## src/rtl/vga_pkg.sv

```systemverilog
// Shared 800x600@72 raster timing, chessboard geometry and renderer latency
// constants for the VGA display path.
package vga_pkg;

   localparam int H_ACTIVE   = 800;
   localparam int H_FP       = 56;
   localparam int H_SYNC     = 120;
   localparam int H_BP       = 64;
   localparam int V_ACTIVE   = 600;
   localparam int V_FP       = 37;
   localparam int V_SYNC     = 6;
   localparam int V_BP       = 23;
   localparam int H_TOTAL    = H_ACTIVE + H_FP + H_SYNC + H_BP;
   localparam int V_TOTAL    = V_ACTIVE + V_FP + V_SYNC + V_BP;

   localparam int BOARD_X0   = 60;
   localparam int BOARD_Y0   = 60;
   localparam int SQUARE     = 60;
   localparam int BOARD_N    = 8;

   // BRAM read plus output register in the renderer; hs/vs must match it
   localparam int RENDER_DLY = 2;

   localparam int CNT_W      = 11;
   typedef logic [CNT_W-1:0] cnt_t;

   function automatic logic in_window(input cnt_t cnt, input cnt_t lo, input cnt_t hi);
      return (cnt >= lo) && (cnt < hi);
   endfunction

endpackage

```

## src/rtl/sync_delay_line.sv

```systemverilog
// Parameterised shift register with a reset value; DEPTH=0 is a passthrough.
module sync_delay_line
   import vga_pkg::*;
#(
   parameter int               DEPTH   = RENDER_DLY,
   parameter int               WIDTH   = 2,
   parameter logic [WIDTH-1:0] RST_VAL = {WIDTH{1'b0}}
) (
   input  logic             pclk,
   input  logic             rst,
   input  logic [WIDTH-1:0] d,
   output logic [WIDTH-1:0] q
);

   generate
      if (DEPTH == 0) begin : g_pass
         assign q = d;
      end else begin : g_shift
         logic [WIDTH-1:0] stage_r [DEPTH];

         // Shift chain; reset clears every stage so no stale pulse survives
         always_ff @(posedge pclk) begin
            if (rst) begin
               for (int i = 0; i < DEPTH; i++) begin
                  stage_r[i] <= RST_VAL;
               end
            end else begin
               stage_r[0] <= d;
               for (int i = 1; i < DEPTH; i++) begin
                  stage_r[i] <= stage_r[i-1];
               end
            end
         end

         assign q = stage_r[DEPTH-1];
      end
   endgenerate

endmodule

```

## src/rtl/vga_timing_gen.sv

```systemverilog
// 800x600 VGA raster timing generator feeding the chessboard renderer.
// Optional build macro VGA_FRAME_CNT_EN adds the frame_cnt output.
module vga_timing_gen #(
   parameter int H_ACTIVE = vga_pkg::H_ACTIVE,
   parameter int H_FP     = vga_pkg::H_FP,
   parameter int H_SYNC   = vga_pkg::H_SYNC,
   parameter int H_BP     = vga_pkg::H_BP,
   parameter int V_ACTIVE = vga_pkg::V_ACTIVE,
   parameter int V_FP     = vga_pkg::V_FP,
   parameter int V_SYNC   = vga_pkg::V_SYNC,
   parameter int V_BP     = vga_pkg::V_BP,
   parameter int SYNC_POL = 1,
   parameter int SYNC_DLY = vga_pkg::RENDER_DLY
) (
   input  logic       pclk,
   input  logic       rst,
   output logic       hen,
   output logic       ven,
   output logic [9:0] px,
   output logic [9:0] py,
   output logic       hs,
   output logic       vs,
   output logic       line_start,
   output logic       frame_start
`ifdef VGA_FRAME_CNT_EN
   ,
   output logic [7:0] frame_cnt
`endif
);

   import vga_pkg::*;

   localparam cnt_t       H_LAST    = cnt_t'(H_ACTIVE + H_FP + H_SYNC + H_BP - 1);
   localparam cnt_t       V_LAST    = cnt_t'(V_ACTIVE + V_FP + V_SYNC + V_BP - 1);
   localparam cnt_t       H_ACT     = cnt_t'(H_ACTIVE);
   localparam cnt_t       V_ACT     = cnt_t'(V_ACTIVE);
   localparam cnt_t       H_SS      = cnt_t'(H_ACTIVE + H_FP);
   localparam cnt_t       H_SE      = cnt_t'(H_ACTIVE + H_FP + H_SYNC);
   localparam cnt_t       V_SS      = cnt_t'(V_ACTIVE + V_FP);
   localparam cnt_t       V_SE      = cnt_t'(V_ACTIVE + V_FP + V_SYNC);
   localparam logic       SYNC_ON   = 1'(SYNC_POL);
   localparam logic [1:0] SYNC_IDLE = {~SYNC_ON, ~SYNC_ON};

   cnt_t       hcnt_r, vcnt_r;
   logic       hen_s, ven_s, hs_raw_s, vs_raw_s, line_start_s, frame_start_s;
   logic [9:0] px_s, py_s;
   logic       hs_raw_r, vs_raw_r;
   logic [1:0] sync_q_s;

   // Free-running raster counters; the line wrap carries into the frame count
   always_ff @(posedge pclk) begin
      if (rst) begin
         hcnt_r <= 11'd0;
         vcnt_r <= 11'd0;
      end else if (hcnt_r == H_LAST) begin
         hcnt_r <= 11'd0;
         if (vcnt_r == V_LAST) begin
            vcnt_r <= 11'd0;
         end else begin
            vcnt_r <= vcnt_r + 11'd1;
         end
      end else begin
         hcnt_r <= hcnt_r + 11'd1;
      end
   end

   // Raster decode of the current counter position
   always_comb begin
      hen_s = (hcnt_r < H_ACT);
      ven_s = (vcnt_r < V_ACT);
      if (hen_s) px_s = hcnt_r[9:0]; else px_s = 10'd0;
      if (ven_s) py_s = vcnt_r[9:0]; else py_s = 10'd0;
      if (in_window(hcnt_r, H_SS, H_SE)) hs_raw_s = SYNC_ON; else hs_raw_s = ~SYNC_ON;
      if (in_window(vcnt_r, V_SS, V_SE)) vs_raw_s = SYNC_ON; else vs_raw_s = ~SYNC_ON;
      line_start_s  = (hcnt_r == 11'd0);
      frame_start_s = line_start_s && (vcnt_r == 11'd0);
   end

   // Decode register: every output lags the counters by one pclk
   always_ff @(posedge pclk) begin
      if (rst) begin
         hen         <= 1'b0;
         ven         <= 1'b0;
         px          <= 10'd0;
         py          <= 10'd0;
         hs_raw_r    <= ~SYNC_ON;
         vs_raw_r    <= ~SYNC_ON;
         line_start  <= 1'b0;
         frame_start <= 1'b0;
      end else begin
         hen         <= hen_s;
         ven         <= ven_s;
         px          <= px_s;
         py          <= py_s;
         hs_raw_r    <= hs_raw_s;
         vs_raw_r    <= vs_raw_s;
         line_start  <= line_start_s;
         frame_start <= frame_start_s;
      end
   end

   sync_delay_line #(
      .DEPTH   (SYNC_DLY),
      .WIDTH   (2),
      .RST_VAL (SYNC_IDLE)
   ) u_sync_dly (
      .pclk (pclk),
      .rst  (rst),
      .d    ({hs_raw_r, vs_raw_r}),
      .q    (sync_q_s)
   );

   assign hs = sync_q_s[1];
   assign vs = sync_q_s[0];

`ifdef VGA_FRAME_CNT_EN
   // Frame counter advances on the same edge that raises frame_start
   always_ff @(posedge pclk) begin
      if (rst) begin
         frame_cnt <= 8'd0;
      end else if (frame_start_s) begin
         frame_cnt <= frame_cnt + 8'd1;
      end else begin
         frame_cnt <= frame_cnt;
      end
   end
`endif

endmodule
```

## config.mk

```make
export PLATFORM = asap7
export DESIGN_NAME = vga_timing_gen
export DESIGN_NICKNAME = d
export VERILOG_FILES = /design/src/rtl/vga_pkg.sv /design/src/rtl/sync_delay_line.sv /design/src/rtl/vga_timing_gen.sv
export SDC_FILE = /design/constraint.sdc
export NUM_CORES = 1
export LEC_CHECK = 0
export ABC_AREA = 0
export BUFFER_PORTS_ARGS = -buffer_cell BUFx3_ASAP7_75t_R
export CORE_MARGIN = 1.2
export CORE_UTILIZATION = 55
export CORNER = TC
export CTS_BUF_LIST = BUFx4_ASAP7_75t_R BUFx8_ASAP7_75t_R
export CTS_CLUSTER_DIAMETER = 10
export DETAILED_ROUTE_END_ITERATION = 10
export PLACE_DENSITY = 0.77
export RECOVER_POWER = 50
export SYNTH_ARGS = -nofsm -noshare
export SYNTH_HDL_FRONTEND = slang
export SYNTH_SLANG_ARGS = --single-unit
```

## constraint.sdc

```tcl
# times in ps, capacitances in fF
create_clock -name pclk -period 340 [get_ports pclk]
set_input_delay 68 -clock pclk [delete_from_list [all_inputs] [get_ports pclk]]
set_output_delay 68 -clock pclk [all_outputs]
set_load 5 [all_outputs]
```

## asap7_excerpts/config.mk

```make
# Excerpt of asap7/config.mk
# The design's config.mk overrides what is set with ?=.
export DONT_USE_CELLS          = *x1p*_ASAP7* *xp*_ASAP7*
export DONT_USE_CELLS          += SDF* ICG*
export PLACE_DENSITY ?= 0.60
export MIN_ROUTING_LAYER       ?= M2
export MIN_CLK_ROUTING_LAYER   ?= M4
export MAX_ROUTING_LAYER       ?= M7
```

## asap7_excerpts/tech.lef

```lef
# Excerpt of asap7/lef/asap7_tech_1x_201209.lef
LAYER M1
  TYPE ROUTING ;
  DIRECTION VERTICAL ;
  PITCH 0.036 ;
  WIDTH 0.018 ;
END M1
LAYER M2
  TYPE ROUTING ;
  DIRECTION HORIZONTAL ;
  WIDTH 0.018 ;
  PITCH 0.045 0.036 ;
END M2
LAYER M3
  TYPE ROUTING ;
  DIRECTION VERTICAL ;
  PITCH 0.036 ;
  WIDTH 0.018 ;
END M3
LAYER M4
  TYPE ROUTING ;
  DIRECTION HORIZONTAL ;
  PITCH 0.048 ;
  WIDTH 0.024 ;
END M4
LAYER M5
  TYPE ROUTING ;
  DIRECTION VERTICAL ;
  PITCH 0.048 ;
  WIDTH 0.024 ;
END M5
LAYER M6
  TYPE ROUTING ;
  DIRECTION HORIZONTAL ;
  PITCH 0.064 ;
  WIDTH 0.032 ;
END M6
LAYER M7
  TYPE ROUTING ;
  DIRECTION VERTICAL ;
  PITCH 0.064 ;
  WIDTH 0.032 ;
  TYPE ROUTING ;
  DIRECTION VERTICAL ;
END M7
# Excerpt of asap7/lef/asap7sc7p5t_28_R_1x_220121a.lef
SITE asap7sc7p5t
  CLASS CORE ;
  SIZE 0.054 BY 0.270 ;
END asap7sc7p5t
```

## asap7_excerpts/setRC.tcl

```tcl
# Excerpt of asap7/setRC.tcl
# Resistance in kohm and capacitance in fF, per um of wire. Final timing uses extracted values instead.
set_layer_rc -layer M2 -resistance 4.62311E-02 -capacitance 1.84542E-01
set_layer_rc -layer M3 -resistance 3.63251E-02 -capacitance 1.53955E-01
set_layer_rc -layer M4 -resistance 2.03083E-02 -capacitance 1.89434E-01
set_layer_rc -layer M5 -resistance 1.93005E-02 -capacitance 1.71593E-01
set_layer_rc -layer M6 -resistance 1.18619E-02 -capacitance 1.76146E-01
set_layer_rc -layer M7 -resistance 1.25311E-02 -capacitance 1.47030E-01
set_wire_rc -signal -resistance 3.23151E-02 -capacitance 1.73323E-01
set_wire_rc -clock -resistance 5.13971E-02 -capacitance 1.44549E-01
```

## asap7_excerpts/cells.lib

```liberty
/* Parts of the Liberty data used for synthesis and timing (excerpt, values as in the source). It
   holds, for a selection of cell families, the type with the most instances after synthesis (run
   1). Some cells of the worst setup path after synthesis (run 1) are included. Some of that path's
   arcs have their delay table, in full. The other tables are samples, cut to their first index
   points. Units and nominal conditions, the same in each file, are given once. Other cells,
   attributes and tables are omitted. */
/* asap7/lib/NLDM/asap7sc7p5t_INVBUF_RVT_TT_nldm_220122.lib.gz */
library (asap7sc7p5t_INVBUF_RVT_TT_nldm_211120) {
  delay_model : table_lookup;
  capacitive_load_unit (1,ff);
  leakage_power_unit : "1pW";
  time_unit : "1ps";
  voltage_unit : "1V";
  nom_temperature : 25;
  nom_voltage : 0.7;
  operating_conditions (PVT_0P7V_25C) {
    process : 1;
    temperature : 25;
    voltage : 0.7;
  }
  lu_table_template (delay_template_7x7_x1) {
    variable_1 : input_net_transition;
    variable_2 : total_output_net_capacitance;
  }
  cell (BUFx6f_ASAP7_75t_R) {
    area : 0.1458;
    pin (Y) {
      direction : output;
      function : "A";
      max_capacitance : 184.32;
      timing () {
        related_pin : "A";
        timing_sense : positive_unate;
        timing_type : combinational;
        cell_fall (delay_template_7x7_x1) {
          index_1 ("5, 10, 20, 40, 80, 160, 320");
          index_2 ("2.88, 5.76, 11.52, 23.04, 46.08, 92.16, 184.32");
          values ( \
            "15.8558, 18.1043, 21.8641, 28.5753, 41.4033, 66.7055, 117.228", \
            "17.6858, 19.9362, 23.7036, 30.4251, 43.2495, 68.5685, 119.083", \
            "21.2604, 23.4789, 27.2467, 33.9522, 46.7578, 72.028, 122.543", \
            "27.2737, 29.6023, 33.501, 40.2615, 53.0502, 78.4474, 128.971", \
            "35.5785, 38.1133, 42.1747, 49.1103, 61.9839, 87.2891, 137.748", \
            "46.8189, 49.6562, 54.0969, 61.3466, 74.2953, 99.6163, 150.213", \
            "62.2754, 65.5446, 70.569, 78.3292, 91.6669, 116.761, 167" \
          );
        }
      }
    }
    pin (A) {
      direction : input;
      capacitance : 1.20287;
    }
  }
  cell (INVx1_ASAP7_75t_R) {
    area : 0.04374;
    leakage_power () {
      value : 51.1588;
    }
    pin (Y) {
      direction : output;
      function : "!A";
      max_capacitance : 46.08;
    }
    pin (A) {
      direction : input;
      capacitance : 0.619928;
    }
  }
}
/* asap7/lib/NLDM/asap7sc7p5t_SEQ_RVT_TT_nldm_220123.lib */
library (asap7sc7p5t_SEQ_RVT_TT_nldm_220123) {
  power_lut_template (passive_power_template_7x1) {
    variable_1 : input_transition_time;
  }
  cell (DFFHQNx1_ASAP7_75t_R) {
    area : 0.2916;
    leakage_power () {
      value : 229.737;
    }
    pin (QN) {
      direction : output;
      function : "IQN";
      max_capacitance : 46.08;
    }
    pin (CLK) {
      direction : input;
      capacitance : 0.474736;
      internal_power () {
        when : "(!D * !QN)";
        fall_power (passive_power_template_7x1) {
          index_1 ("5, 10, 20");
          values ( \
            "0.573837, 0.570405, 0.564506" \
          );
        }
      }
    }
    pin (D) {
      direction : input;
      capacitance : 0.558822;
    }
    ff (IQN,IQNN) {
      clocked_on : "CLK";
      next_state : "!D";
    }
  }
}
/* asap7/lib/NLDM/asap7sc7p5t_SIMPLE_RVT_TT_nldm_211120.lib.gz */
library (asap7sc7p5t_SIMPLE_RVT_TT_nldm_211120) {
  lu_table_template (delay_template_7x7_x1) {
    variable_1 : input_net_transition;
    variable_2 : total_output_net_capacitance;
  }
  power_lut_template (power_template_7x7_x1) {
    variable_1 : input_transition_time;
    variable_2 : total_output_net_capacitance;
  }
  cell (AND3x1_ASAP7_75t_R) {
    area : 0.08748;
    leakage_power () {
      value : 100.76;
    }
    pin (Y) {
      direction : output;
      function : "(A * B * C)";
      max_capacitance : 46.08;
    }
    pin (A) {
      direction : input;
      capacitance : 0.589755;
    }
    pin (B) {
      direction : input;
      capacitance : 0.553015;
    }
    pin (C) {
      direction : input;
      capacitance : 0.55229;
    }
  }
  cell (NAND2x1_ASAP7_75t_R) {
    area : 0.08748;
    pin (Y) {
      direction : output;
      function : "(!A) + (!B)";
      max_capacitance : 46.08;
      timing () {
        related_pin : "B";
        timing_sense : negative_unate;
        timing_type : combinational;
        cell_rise (delay_template_7x7_x1) {
          index_1 ("5, 10, 20, 40, 80, 160, 320");
          index_2 ("0.72, 1.44, 2.88, 5.76, 11.52, 23.04, 46.08");
          values ( \
            "8.419, 11.4826, 17.3441, 28.825, 51.5979, 97.0323, 187.847", \
            "10.162, 13.1686, 19.0423, 30.5922, 53.3917, 98.8044, 189.635", \
            "13.3084, 16.7799, 22.6515, 34.1504, 57.0868, 102.469, 193.251", \
            "17.7759, 22.5123, 29.8862, 41.8162, 64.6018, 110.272, 200.694", \
            "24.1527, 30.6965, 40.686, 55.8825, 79.3889, 124.63, 215.237", \
            "33.4962, 42.2914, 56.0224, 77.1194, 108.249, 155.287, 246.146", \
            "47.5216, 58.9688, 78.0247, 106.629, 149.89, 212.137, 307.112" \
          );
        }
      }
    }
    pin (A) {
      direction : input;
      capacitance : 0.990183;
    }
    pin (B) {
      direction : input;
      capacitance : 0.990331;
    }
  }
  cell (NOR2x1_ASAP7_75t_R) {
    area : 0.08748;
    leakage_power () {
      value : 82.0628;
    }
    pin (Y) {
      direction : output;
      function : "(!A * !B)";
      max_capacitance : 46.08;
      internal_power () {
        related_pin : "B";
        rise_power (power_template_7x7_x1) {
          index_1 ("5, 10");
          index_2 ("0.72, 1.44");
          values ( \
            "0.228081, 0.232551", \
            "0.22085, 0.227728" \
          );
        }
      }
    }
    pin (A) {
      direction : input;
      capacitance : 1.00136;
    }
    pin (B) {
      direction : input;
      capacitance : 1.01718;
    }
  }
  cell (OR5x1_ASAP7_75t_R) {
    area : 0.11664;
    pin (Y) {
      direction : output;
      function : "(A) + (B) + (C) + (D) + (E)";
      max_capacitance : 46.08;
      timing () {
        related_pin : "C";
        timing_sense : positive_unate;
        timing_type : combinational;
        cell_fall (delay_template_7x7_x1) {
          index_1 ("5, 10, 20, 40, 80, 160, 320");
          index_2 ("0.72, 1.44, 2.88, 5.76, 11.52, 23.04, 46.08");
          values ( \
            "43.0348, 47.5751, 54.8242, 66.6973, 87.219, 125.387, 200.241", \
            "44.1317, 48.6544, 55.9246, 67.7961, 88.3239, 126.508, 201.35", \
            "46.1618, 50.6988, 57.9767, 69.8347, 90.3825, 128.526, 203.373", \
            "50.0224, 54.5835, 61.8386, 73.7033, 94.2386, 132.428, 207.255", \
            "56.4011, 61.1034, 68.5777, 80.5696, 101.269, 139.418, 214.275", \
            "65.8652, 70.776, 78.4537, 90.8087, 111.851, 150.493, 225.353", \
            "80.3674, 85.7189, 93.9004, 106.673, 128.13, 166.921, 242.318" \
          );
        }
      }
    }
    pin (A) {
      direction : input;
      capacitance : 0.516661;
    }
    pin (B) {
      direction : input;
      capacitance : 0.469667;
    }
    pin (C) {
      direction : input;
      capacitance : 0.468006;
    }
    pin (D) {
      direction : input;
      capacitance : 0.468636;
    }
    pin (E) {
      direction : input;
      capacitance : 0.505944;
    }
  }
}
```

-- Cells and area after synthesis (run 1), for the excerpt's cell types
- cells by type (library cell ; number ; area of all instances (µm²)):
    DFFHQNx1 ; 52 ; 15.163
    INVx1 ; 34 ; 1.487
    NOR2x1 ; 27 ; 2.362
    AND3x1 ; 16 ; 1.400
    NAND2x1 ; 12 ; 1.050
    OR5x1 ; 4 ; 0.467
    BUFx6f ; 1 ; 0.146
    other types (17) ; 83 ; 8.442
    all cells ; 229 ; 30.516

-- Slew, load and delay along the worst setup path after synthesis (run 1)
OpenSTA, ideal clock, no wires.
- kind: register -> register
- clock arrival at the launching flip-flop: 0.0 ps
- arcs (library cell ; pins ; edges ; input transition (ps) ; load (fF) ; arc delay (ps)):
    DFFHQNx1 ; CLK->QN ; rise->fall ; 0.0 ; 4.53 ; 64.3
    OR5x1 ; E->Y ; fall->fall ; 45.4 ; 0.57 ; 51.3
    OR4x1 ; D->Y ; fall->fall ; 15.1 ; 1.75 ; 44.1
    BUFx6f ; A->Y ; fall->fall ; 21.3 ; 6.27 ; 24.2
    OR5x1 ; C->Y ; fall->fall ; 12.0 ; 1.58 ; 49.8
    NAND2x1 ; B->Y ; fall->rise ; 22.6 ; 0.58 ; 13.2
    AND3x2 ; C->Y ; rise->rise ; 21.2 ; 0.56 ; 28.8
- arrival time: 275.8 ps
- required time: 319.8 ps
- slack: 44.0 ps

==> metrics.md, run 1 <==
| Metric | Value |
|---|---|
| Tightest Hold Check Type | input pin to register |
| Worst flop-to-flop path startpoint | hcnt_r[10]$_SDFF_PP0_ |
| CTS H-Tree Depth | 2 |
| Number of buffers created by CTS | 5 |
| Placed wire-length estimate | 327.8 um |
| Setup clock skew after layout | 3.639 ps |
| Share of the clock period used by the worst path after layout | 87.02% |
| Reported max-cap violation count | 0 |
| Static Leak | 31.56 nW |
| Master cell of the clock root buffer | BUFx4_ASAP7_75t_R |
| Overall via count from detail_route | 1784 |
| Number of failing setup endpoints in the final timing report | 0 |
| First-pass detailed-route iteration total | 2 |
| DR WL/cell | 1.392 um |
| Fraction of layout instances using a drive strength above 1 | 30.74% |
| Worst Min Path Start | rst |
| Data arrival at the endpoint of the critical path | 343 ps |
| Wire length of the first global-routing pass | 733 um |
| Vert. Die Dim | 9.848 um |
| PostCTS Resize Cnt | 0 |
| Depth of the worst hold-timing path | 2 |
| NumNets Final | 258 |
| Total routed wire length on the M2 layer | 179 um |
| Final max-slew violation count | 0 |
| Hold buffers post-CTS | 0 |
| Count of antenna-violating nets left after detailed routing | 0 |
| Hold-critical path endpoint | u_sync_dly.g_shift.stage_r[0][1]$_SDFF_PP0_ |
| Residual overflow from global routing | 0 |
| Total length of routed wires | 433 um |
| Terminus of the critical flop-to-flop path | vcnt_r[4]$_SDFFE_PP0P_ |
| Clock-pin slew on the worst setup and hold paths | 29 ps |
| Mapped Nets | 231 |
| Number of warnings issued by yosys | 1 |
| Standard-cell rows | 27 |
| Setup repair after global routing missed its margin | no |
| Number of setup buffers added after CTS | 0 |
| Pin count of the biggest net entering global routing | 18 |
| Final total negative setup slack | 0 ps |
| Post-synthesis sequential area ratio | 49.69% |
| Via/cell ratio | 5.736 |
| Synthesized area | 30.52 um2 |
| Path depth of the worst reg2reg path | 5 |
| Worst Max-Slew Pin Slew | 118.8 ps |
| Total number of clock tree sinks | 52 |
| Power density over the cells | 8483 nW/um2 |
| Cells after DPL | 303 |
| CTS tree | built |
| Shortest period the worst path allows | 295.9 ps |
| Post-synthesis area per instance | 0.1333 um2 |
| Count of unique library cells instantiated by Yosys | 24 |
| 1st-iter DRT viols | 58 |
| Number of global-route vias before repair | 1662 |
| Register-to-Register Setup Slack | 44 ps |
| Crit start category | register |
| Number of port buffers | 27 |
| RePlAce Congestion | 0.4994 |
| Clk buf depth | 2 |
| Maximum vdd drop | 2.822 mV |
| DIE WIDTH | 9.848 um |
| Worst slew slack as a fraction of its limit | 62.88% |
| I/O pins | 28 |
| Result of the run | complete, no violations |
| Post-synthesis sequential element count | 52 |
| Maximum fanout along the worst path | 11 |
| Max Clk Rate | 3.380 GHz |
| Post-synthesis cell count | 229 |
| Final-report hold violation count | 0 |
| Wire length on M3 | 208 um |
| Nature of the critical path endpoint | register |
| Critical path required time | 387 ps |
| Detailed-route DRC error count | 0 |
| Initial Util | 56.58% |
| Relative area change from synthesis to final layout | 12.47% |
| Number of cells in the finished layout apart from fillers | 311 |
| Global-route usage over all layers | 5.778% |
| Skew-Pair Late Insertion Delay | 58 ps |
| Floorplan die area | 96.98 um2 |
| Inserted Diodes | 0 |
| Placeable core area | 53.93 um2 |
| Worst setup path class | register to register |
| M4 WL | 31 um |
## cell families (layout without fill, tap and decap cells)
kind of cell	count (synthesis)	in the layout	share of synthesized area [%]
flops	52	52	49.69
compound gates	14	14	5.447
simple gates	101	101	30.29
xor+xnor	9	9	4.730
buf+inv	53	81	9.842
## area by class of cell
class	instances	area, um2
Clock buffer	5	0.5103
Clock inverter	3	0.2770
Fill cell	303	19.61
Inverter	34	1.487
Multi-Input combinational cell	124	12.35
Sequential cell	52	15.16
Tap cell	54	1.575
Timing Repair Buffer	39	2.960
## synthesized netlist by cell type (all sizes together)
library cell,instances,share of area [%]
NOR2,27,7.7
BUF,19,5.0
INV,34,4.9
OR4,9,3.0
OR5,4,1.5
AOI211,2,1.1
OAI21,5,1.9
NAND2,12,3.4
AOI21,2,0.76
XOR2,7,3.7
XNOR2,2,1.1
AND2,12,3.4
DFFHQN,52,50
OR2,6,1.7
AND4,4,1.3
AND5,3,1.1
AO21,1,0.29
OA21,4,1.3
AND3,17,4.9
OR3,7,2.0
## report_power, final
| part | internal, W | switching, W | total [W] |
|---|---|---|---|
| registers | 0.000182 | 0.000000880 | 0.000183 |
| logic | 0.00000596 | 0.0000106 | 0.0000166 |
| clock network | 0.0000317 | 0.0000597 | 0.0000914 |
| total | 0.000220 | 0.0000711 | 0.000291 |
## registers in the layout (all words and copies together), names as in the netlist
register	cells
vcnt_r	11
ven	1
hcnt_r	11
vs_raw_r	1
frame_start	1
px	10
u_sync_dly.g_shift.stage_r	4
hs_raw_r	1
line_start	1
py	10
hen	1
## per-stage QoR
step | area, um2 | setup slack, ps | power, W | hold slack (ps) | util, %
floorplan | 30.52 | 43.99 | 0.0002050 | 48.66 | -
global placement | 33.99 | 51.40 | 0.0002088 | 48.75 | 63.02
detailed placement | 33.99 | 48.13 | 0.0002090 | 49.10 | 63.02
CTS | 34.77 | 47.10 | 0.0002942 | 22.21 | 64.48
global route | 34.32 | 39.91 | 0.0002990 | 19.05 | 63.64
finish | 34.32 | 44.13 | 0.0002912 | 23.03 | 63.64
## critical path, stage by stage, from the launching register on
cell,delay (ps)
DFFHQNx1_ASAP7_75t_R,65
OR5x1_ASAP7_75t_R,43
OR4x1_ASAP7_75t_R,69
OR4x1_ASAP7_75t_R,52
XOR2x2_ASAP7_75t_R,36
AND2x2_ASAP7_75t_R,19
## worst max-delay path by stage
stage	start	endpoint	slack [ps]
2_1_floorplan	hcnt_r[3]$_SDFF_PP0_	vcnt_r[8]$_SDFFE_PP0P_	44
3_3_place_gp	hcnt_r[10]$_SDFF_PP0_	vcnt_r[4]$_SDFFE_PP0P_	51
3_5_place_dp	hcnt_r[10]$_SDFF_PP0_	vcnt_r[8]$_SDFFE_PP0P_	48
4_1_cts	hcnt_r[10]$_SDFF_PP0_	vcnt_r[4]$_SDFFE_PP0P_	47
5_1_grt	hcnt_r[10]$_SDFF_PP0_	vcnt_r[4]$_SDFFE_PP0P_	40
6_report	hcnt_r[10]$_SDFF_PP0_	vcnt_r[4]$_SDFFE_PP0P_	44
## layer usage
| layer | track usage, % | vias to the layer above | part of all wire (%) |
|---|---|---|---|
| M3 | 10.99 | 90 | 48 |
| M4 | 1.987 | 17 | 7.2 |
| M5 | 2.065 | 0 | 3.0 |
| M6 | 0 | 0 | 0 |
| M2 | 13.14 | 903 | 41 |
| M1 | - | 774 | - |
| M7 | 0 | - | 0 |
## layout by cell type, fill, tap and decap left out, drive strengths merged
cell and count:
BUF 44, AO21 1, AOI211 2, XOR2 7, AND2 12, OR4 9, AND4 4, XNOR2 2
OR3 7, INV 37, AND5 3, OR2 6, AOI21 2, OA21 4, DFFHQN 52, NAND2 12
AND3 17, OR5 4, NOR2 27, OAI21 5
(Power assumes the default switching activity.)
==> inputs of run 2 (changes only) <==
- MAX_ROUTING_LAYER: unset -> M5
==> run 2 against run 1 <==
  * Cell area barely moved
  * Setup slack improved by 1.1 ps
  * First-iteration DRC count decreased by 34%
  * Clock power is 0.5% higher
  * Largest power group unchanged
  * Utilization about the same
  * Critical path type unchanged
  * Sequential power hardly changed
==> metrics.md, run 2 (same netlist as run 1, synthesis figures left out) <==
| Metric | Value |
|---|---|
| Total number of clock tree sinks | 52 (unchanged) |
| Register-to-Register Setup Slack | 45 ps (about the same) |
| Portion of total power attributed to sequential cells | 62.8% (about the same) |
| Result of the run | complete, no violations |
| Master cell of the clock root buffer | BUFx4_ASAP7_75t_R |
| Placeable core area | 53.93 um2 (unchanged) |
| Number of global-route vias before repair | 1627 (-2.1%) |
| Nature of the critical path endpoint | register |
| Setup repair after global routing missed its margin | no |
| Number of failing setup endpoints in the final timing report | 0 (unchanged) |
| Inserted Diodes | 0 (unchanged) |
| Residual overflow from global routing | 0 (unchanged) |
| Critical-path top delay cell | OR4x1_ASAP7_75t_R |
| Total length of routed wires | 424 um (-2.1%) |
| Number of buffers created by CTS | 5 (unchanged) |
| Tightest Hold Check Type | input pin to register |
| Total area of sequential cells | 15.16 um2 (unchanged) |
| Pin count of the biggest net entering global routing | 18 (unchanged) |
| Worst setup path class | register to register |
| Final-report hold violation count | 0 (unchanged) |
| Skew-Pair Late Insertion Delay | 59 ps (about the same) |
| Critical path required time | 386 ps (about the same) |
| Number of buffers and inverters on the critical path | 0 (unchanged) |
| Setup clock skew after layout | 4.370 ps (+0.7310 ps) |
| Initial Util | 56.58% (unchanged) |
| Internal power component | 0.0002201 W (about the same) |
| Worst Max-Slew Pin Slew | 119.6 ps (+0.8069 ps) |
| CTS tree | built |
| Endpoint of the worst setup timing path | vcnt_r[8]$_SDFFE_PP0P_ |
| Commonest non-fill, non-tap cells in the layout | 52 x DFFHQNx1_ASAP7_75t_R, 34 x INVx1_ASAP7_75t_R, 30 x BUFx2_ASAP7_75t_R |
| Switching pwr | 0.00007160 W (+0.65%) |
| Largest incremental delay on the critical path | 69 ps (about the same) |
| Depth of the worst hold-timing path | 2 (unchanged) |
| DIE WIDTH | 9.848 um (unchanged) |
| Delay-heaviest family, CP | simple AND/OR/NAND/NOR gates |
| Power share of the clock group | 31.5% (about the same) |
| Ordered list of cells on the worst path | OR5x1 > OR4x1 > OR5x1 > NAND2x1 > AND3x2 |
| Standard-cell rows | 27 (unchanged) |
| Worst flop-to-flop path startpoint | hcnt_r[10]$_SDFF_PP0_ |
| Maximum vdd drop | 2.554 mV (-9.5%) |
| Relative area change from synthesis to final layout | 12.52% (about the same) |
| PostCTS Resize Cnt | 0 (unchanged) |
| Maximum fanout along the worst path | 11 (unchanged) |
| Largest regs | hcnt_r (11), vcnt_r (11) |
| Reported max-cap violation count | 0 (unchanged) |
| Crit start category | register |
| Final total negative setup slack | 0 ps (unchanged) |
| Clk buf depth | 2 (unchanged) |
| Floorplan die area | 96.98 um2 (unchanged) |
| Via/cell ratio | 5.695 (-0.73%) |
| Leading cell type in the layout, fill and taps excluded | DFFHQNx1_ASAP7_75t_R |
| Fill cell count | 288 (-5.0%) |
| Static Leak | 31.61 nW (+0.15%) |
| Placed wire-length estimate | 326.6 um (-0.37%) |
| Path depth of the worst reg2reg path | 5 (unchanged) |
| Wire length of the first global-routing pass | 722 um (-1.5%) |
| Origin of the worst setup path | hcnt_r[10]$_SDFF_PP0_ |
| Number of logic stages on the critical path including buffering | 5 (unchanged) |
| Shortest period the worst path allows | 294.8 ps (-1.074 ps) |
| CTS H-Tree Depth | 2 (unchanged) |
| Vert. Die Dim | 9.848 um (unchanged) |
| Worst slew slack as a fraction of its limit | 62.63% (-0.25 points) |
| Share of the clock period used by the worst path after layout | 86.71% (-0.32 points) |
| Data arrival at the endpoint of the critical path | 341 ps (-2 ps) |
| Clock-pin slew on the worst setup and hold paths | 30 ps (about the same) |
| CP most frequent cell | OR5x1_ASAP7_75t_R |
| Power density over the cells | 8498 nW/um2 (+0.17%) |
| I/O pins | 28 (unchanged) |
| RePlAce Congestion | 0.5125 (+2.6%) |
| Detailed-route DRC error count | 0 (unchanged) |
| Final max-slew violation count | 0 (unchanged) |
| Minimum setup slack in the final design | 45.20 ps (+1.074 ps) |
| Overall via count from detail_route | 1771 (-0.73%) |
| Hold buffers post-CTS | 0 (unchanged) |
| Power share of the combinational group | 5.7% (about the same) |
| Area of the multi-input gates | 12.35 um2 (unchanged) |
| Global-route usage over all layers | 7.267% (+1.5 points) |
| Number of setup buffers added after CTS | 0 (unchanged) |
| NumNets Final | 258 (unchanged) |
| Fraction of layout instances using a drive strength above 1 | 30.74% (unchanged) |
| First-pass detailed-route iteration total | 2 (unchanged) |
| Pre-CTS worst setup slack | 48.26 ps (+0.1268 ps) |
| Number of port buffers | 27 (unchanged) |
| 1st-iter DRT viols | 38 (-34%) |
| Count of antenna-violating nets left after detailed routing | 0 (unchanged) |
| DR WL/cell | 1.363 um (-2.1%) |
| Max Clk Rate | 3.392 GHz (+0.36%) |
| Terminus of the critical flop-to-flop path | vcnt_r[8]$_SDFFE_PP0P_ |
| Share of total power consumed by net switching | 24.54% (+0.11 points) |
-- run 2: cell count changes in the layout (fill, tap and decap cells not counted) --
cell / previous run / this run
BUFx3_ASAP7_75t_R: 8 / 9
BUFx2_ASAP7_75t_R: 31 / 30
-- run 2: power groups by stage --
stage / registers (W) / logic, W / clock network, W
2_1_floorplan: 0.000191 / 0.0000137 / 0
3_3_place_gp: 0.000191 / 0.0000177 / 0
5_1_grt: 0.000183 / 0.0000176 / 0.0000980
6_report: 0.000183 / 0.0000167 / 0.0000919
4_1_cts: 0.000183 / 0.0000178 / 0.0000929
3_5_place_dp: 0.000191 / 0.0000178 / 0
-- run 2: worst min path at each step --
stage	startpoint	end	slack [ps]
2_1_floorplan	vs_raw_r$_SDFF_PP0_	u_sync_dly.g_shift.stage_r[0][0]$_SDFF_PP0_	49
3_3_place_gp	u_sync_dly.g_shift.stage_r[0][0]$_SDFF_PP0_	u_sync_dly.g_shift.stage_r[0][2]$_SDFF_PP0_	49
3_5_place_dp	u_sync_dly.g_shift.stage_r[0][1]$_SDFF_PP0_	u_sync_dly.g_shift.stage_r[0][3]$_SDFF_PP0_	49
4_1_cts	rst	u_sync_dly.g_shift.stage_r[0][1]$_SDFF_PP0_	23
5_1_grt	rst	u_sync_dly.g_shift.stage_r[0][3]$_SDFF_PP0_	19
6_report	rst	u_sync_dly.g_shift.stage_r[0][1]$_SDFF_PP0_	23
-- run 2: routing by layer --
layer | up-vias | routed length (um) | GRT usage [%]
M1 | 774 | - | -
M2 | 906 | 180 | 13.33
M3 | 76 | 204 | 10.52
M4 | 15 | 29 | 1.656
M5 | 0 | 9 | 1.720
M6 | 0 | 0 | -
M7 | - | 0 | -
-- run 2: worst reg2reg max path, delay by kind of cell (launching register included) --
| family | cells | stage delay (ps) |
|---|---|---|
| AND/OR/NAND/NOR | 5 | 219 |
| flip-flops | 1 | 65 |
-- run 2: metrics by stage --
stage / hold slack, ps / power, W / utilization (%) / instance area (um2) / cells
2_1_floorplan: 48.66 / 0.0002050 / - / 30.52 / 229
3_3_place_gp: 48.76 / 0.0002088 / 63.02 / 33.99 / 303
3_5_place_dp: 49.09 / 0.0002090 / 63.02 / 33.99 / 303
4_1_cts: 22.72 / 0.0002940 / 64.48 / 34.77 / 311
5_1_grt: 18.59 / 0.0002989 / 63.67 / 34.34 / 311
6_report: 22.61 / 0.0002918 / 63.67 / 34.34 / 311
-- run 2: area by class of cell --
class | count | area share (%)
sequential | 52 | 44.16
multi-input combinational | 124 | 35.97
timing repair buffer | 39 | 8.662
tap | 54 | 4.586
inverter | 34 | 4.331
clock buffer | 5 | 1.486
clock inverter | 3 | 0.8068
==> inputs of run 3 (changes only) <==
- CORE_UTILIZATION: 55 -> 54
- PLACE_DENSITY: 0.77 -> 0.79
- REMOVE_ABC_BUFFERS: unset -> 1
- clock period: 340 -> 250 ps (I/O delays scaled with it)
==> run 3 against run 2 <==
  * The run now ends with setup timing unresolved
  * Combinational power up 65%
  * Global-route usage is 0.48 points higher
  * Clock skew down 0.66 ps
  * Utilization rose by 4.0 points
  * Die area grew 1.4%
  * Total power rose by 40%
  * Maximum frequency rose by 8.4%
  * Worst hold slack got worse by 2.3 ps
  * Clock power grew 44%
  * Largest cell class unchanged
==> metrics.md, run 3 (same netlist as run 1, synthesis figures left out) <==
| Metric | Value |
|---|---|
| Maximum fanout along the worst path | 5 (-6) |
| Tightest Hold Check Type | input pin to register |
| Count of antenna-violating nets left after detailed routing | 0 (unchanged) |
| Worst flop-to-flop path startpoint | hcnt_r[10]$_SDFF_PP0_ |
| Number of buffers created by CTS | 5 (unchanged) |
| Max Clk Rate | 3.678 GHz (+8.4%) |
| Critical path required time | 297 ps (-89 ps) |
| Minimum setup slack in the final design | -21.88 ps (-67.08 ps) |
| Largest incremental delay on the critical path | 58 ps (-11 ps) |
| Static Leak | 37.05 nW (+17%) |
| Number of port buffers | 27 (unchanged) |
| Delay-heaviest family, CP | simple AND/OR/NAND/NOR gates |
| Failing checks | setup timing |
| Crit start category | register |
| Overall via count from detail_route | 1941 (+9.6%) |
| Inserted Diodes | 0 (unchanged) |
| Setup repair after global routing missed its margin | yes |
| Master cell of the clock root buffer | BUFx4_ASAP7_75t_R |
| Worst setup path class | register to register |
| Fill cell count | 291 (+1.0%) |
| CP most frequent cell | OR5x1_ASAP7_75t_R |
| Setup clock skew after layout | 3.709 ps (-0.6612 ps) |
| Design Power | 0.0004083 W (+40%) |
| Register-to-Register Setup Slack | -22 ps (-67 ps) |
| Residual overflow from global routing | 0 (unchanged) |
| Largest regs | hcnt_r (11), vcnt_r (11) |
| CTS H-Tree Depth | 2 (unchanged) |
| Min Hold Slack | 20.35 ps (-2.259 ps) |
| Relative area change from synthesis to final layout | 20.50% |
| Fraction of layout instances using a drive strength above 1 | 36.79% (+6.0 points) |
| Number of cells in the finished layout apart from fillers | 334 (+7.4%) |
| Depth of the worst hold-timing path | 3 (+1) |
| Pin count of the biggest net entering global routing | 17 (-1) |
| Maximum vdd drop | 2.955 mV (+16%) |
| Shortest period the worst path allows | 271.9 ps (-22.92 ps) |
| Final total negative setup slack | -110.3 ps (-110.3 ps) |
| Result of the run | finished, violations left |
| Leading cell type in the layout, fill and taps excluded | DFFHQNx1_ASAP7_75t_R |
| Clock-pin slew on the worst setup and hold paths | 29 ps (about the same) |
| Ordered list of cells on the worst path | OR5x1 > OR4x2 > OR5x1 > NAND2x1 > AND3x2 |
| Worst Min Path Start | rst |
| Number of buffers and inverters on the critical path | 0 (unchanged) |
| Wire length of the first global-routing pass | 771 um (+6.8%) |
| Initial Util | 56.17% (-0.41 points) |
| Power density over the cells | 11100 nW/um2 (+31%) |
| Worst slew slack as a fraction of its limit | 64.35% (+1.7 points) |
| Vert. Die Dim | 9.917 um (+0.70%) |
| RePlAce Congestion | 0.5257 (+2.6%) |
| Placed wire-length estimate | 344.5 um (+5.5%) |
| Floorplan die area | 98.35 um2 (+1.4%) |
| Cells after DPL | 319 (+5.3%) |
| Number of global-route vias before repair | 1822 (+12%) |
| Area of placed instances | 35.39 um2 (+4.1%) |
| DR WL/cell | 1.359 um (-0.30%) |
| Hold-critical path endpoint | u_sync_dly.g_shift.stage_r[0][2]$_SDFF_PP0_ |
| Terminus of the critical flop-to-flop path | vcnt_r[8]$_SDFFE_PP0P_ |
| Reported max-cap violation count | 0 (unchanged) |
| Final-report hold violation count | 0 (unchanged) |
| I/O pins | 28 (unchanged) |
| Total length of routed wires | 454 um (+7.1%) |
| Critical-path top delay cell | DFFHQNx1_ASAP7_75t_R |
| 1st-iter DRT viols | 49 (+29%) |
| Clk buf depth | 2 (unchanged) |
| Placeable core area | 54.33 um2 (+0.73%) |
| Commonest non-fill, non-tap cells in the layout | 52 x DFFHQNx1_ASAP7_75t_R, 49 x BUFx3_ASAP7_75t_R, 34 x INVx1_ASAP7_75t_R |
| Share of the clock period used by the worst path after layout | 108.8% (+22 points) |
| Nature of the critical path endpoint | register |
| Worst Max-Slew Pin Slew | 114.1 ps (-5.516 ps) |
| Post-route standard cell area excluding fillers | 36.77 um2 (+7.1%) |
| DIE WIDTH | 9.917 um (+0.70%) |
| Via/cell ratio | 5.811 (+2.1%) |
| Final max-slew violation count | 0 (unchanged) |
| Total number of clock tree sinks | 52 (unchanged) |
| CTS tree | built |
| Path depth of the worst reg2reg path | 5 (unchanged) |
| Detailed-route DRC error count | 0 (unchanged) |
| First-pass detailed-route iteration total | 2 (unchanged) |
| Skew-Pair Late Insertion Delay | 58 ps (about the same) |
| Global-route usage over all layers | 7.750% (+0.48 points) |
| NumNets Final | 281 (+8.9%) |
| Standard-cell rows | 27 (unchanged) |
| Number of failing setup endpoints in the final timing report | 11 (+11) |
| Data arrival at the endpoint of the critical path | 319 ps (-22 ps) |
## run 3: cell count changes in the layout (fill, tap and decap cells not counted)
cell / before / now
NOR2x1_ASAP7_75t_R: 27 / 26
BUFx3_ASAP7_75t_R: 9 / 49
NOR2x2_ASAP7_75t_R: 0 / 1
BUFx8_ASAP7_75t_R: 0 / 1
INVx5_ASAP7_75t_R: 0 / 1
OR4x2_ASAP7_75t_R: 0 / 1
INVx4_ASAP7_75t_R: 1 / 0
BUFx2_ASAP7_75t_R: 30 / 12
INVx6_ASAP7_75t_R: 1 / 0
## run 3: what timing repair did
item,in CTS,in global routing
setup buffers,2,4
pin swaps,16,4
endpoints found under the setup margin,13,13
resized for setup,2,0
hold buffers,0,0
gates cloned,1,0
## run 3: layout make-up
type	instances	area [um2]	share of cell area, %
Clock inverter	2	0.1750	0.4758
Multi-Input combinational cell	125	12.52	34.06
Clock buffer	6	0.6853	1.864
Inverter	34	1.487	4.044
Sequential cell	52	15.16	41.24
Tap cell	54	1.575	4.282
Timing Repair Buffer	61	5.161	14.04
## run 3: layer usage
metal | global-route usage [%] | wire length [um] | vias up
M1 | - | - | 823
M2 | 13.53 | 188 | 1009
M3 | 11.82 | 223 | 88
M4 | 1.275 | 28 | 21
M5 | 2.349 | 13 | 0
M6 | - | 0 | 0
M7 | - | 0 | -
## run 3: report_power, final
part	switching (W)	leakage, nW	internal (W)
registers	0.00000122	11.4	0.000248
clock network	0.0000775	1.04	0.0000541
logic	0.0000153	24.6	0.0000122
## run 3: worst min-delay path, cell delays in order
cell and delay, ps:
BUFx3_ASAP7_75t_R 13, BUFx3_ASAP7_75t_R 21, NOR2x1_ASAP7_75t_R 11
## run 3: stage by stage
stage	setup WS (ps)	util [%]
after CTS	-19.40	67.36
after global placement	-26.23	65.14
after global routing	-24.46	67.69
after floorplan	-53.42	-
after detailed placement	-28.36	65.14
final	-21.88	67.69
## run 3: worst max path at each step
stage | from | end | slack, ps | cells past startpoint
floorplan | hcnt_r[0]$_SDFF_PP0_ | vcnt_r[4]$_SDFFE_PP0P_ | -53 | 5
global placement | hcnt_r[3]$_SDFF_PP0_ | vcnt_r[4]$_SDFFE_PP0P_ | -26 | 5
detailed placement | hcnt_r[3]$_SDFF_PP0_ | vcnt_r[4]$_SDFFE_PP0P_ | -28 | 5
CTS | hcnt_r[10]$_SDFF_PP0_ | vcnt_r[8]$_SDFFE_PP0P_ | -19 | 5
global route | hcnt_r[10]$_SDFF_PP0_ | vcnt_r[8]$_SDFFE_PP0P_ | -24 | 5
finish | hcnt_r[10]$_SDFF_PP0_ | vcnt_r[8]$_SDFFE_PP0P_ | -22 | 5
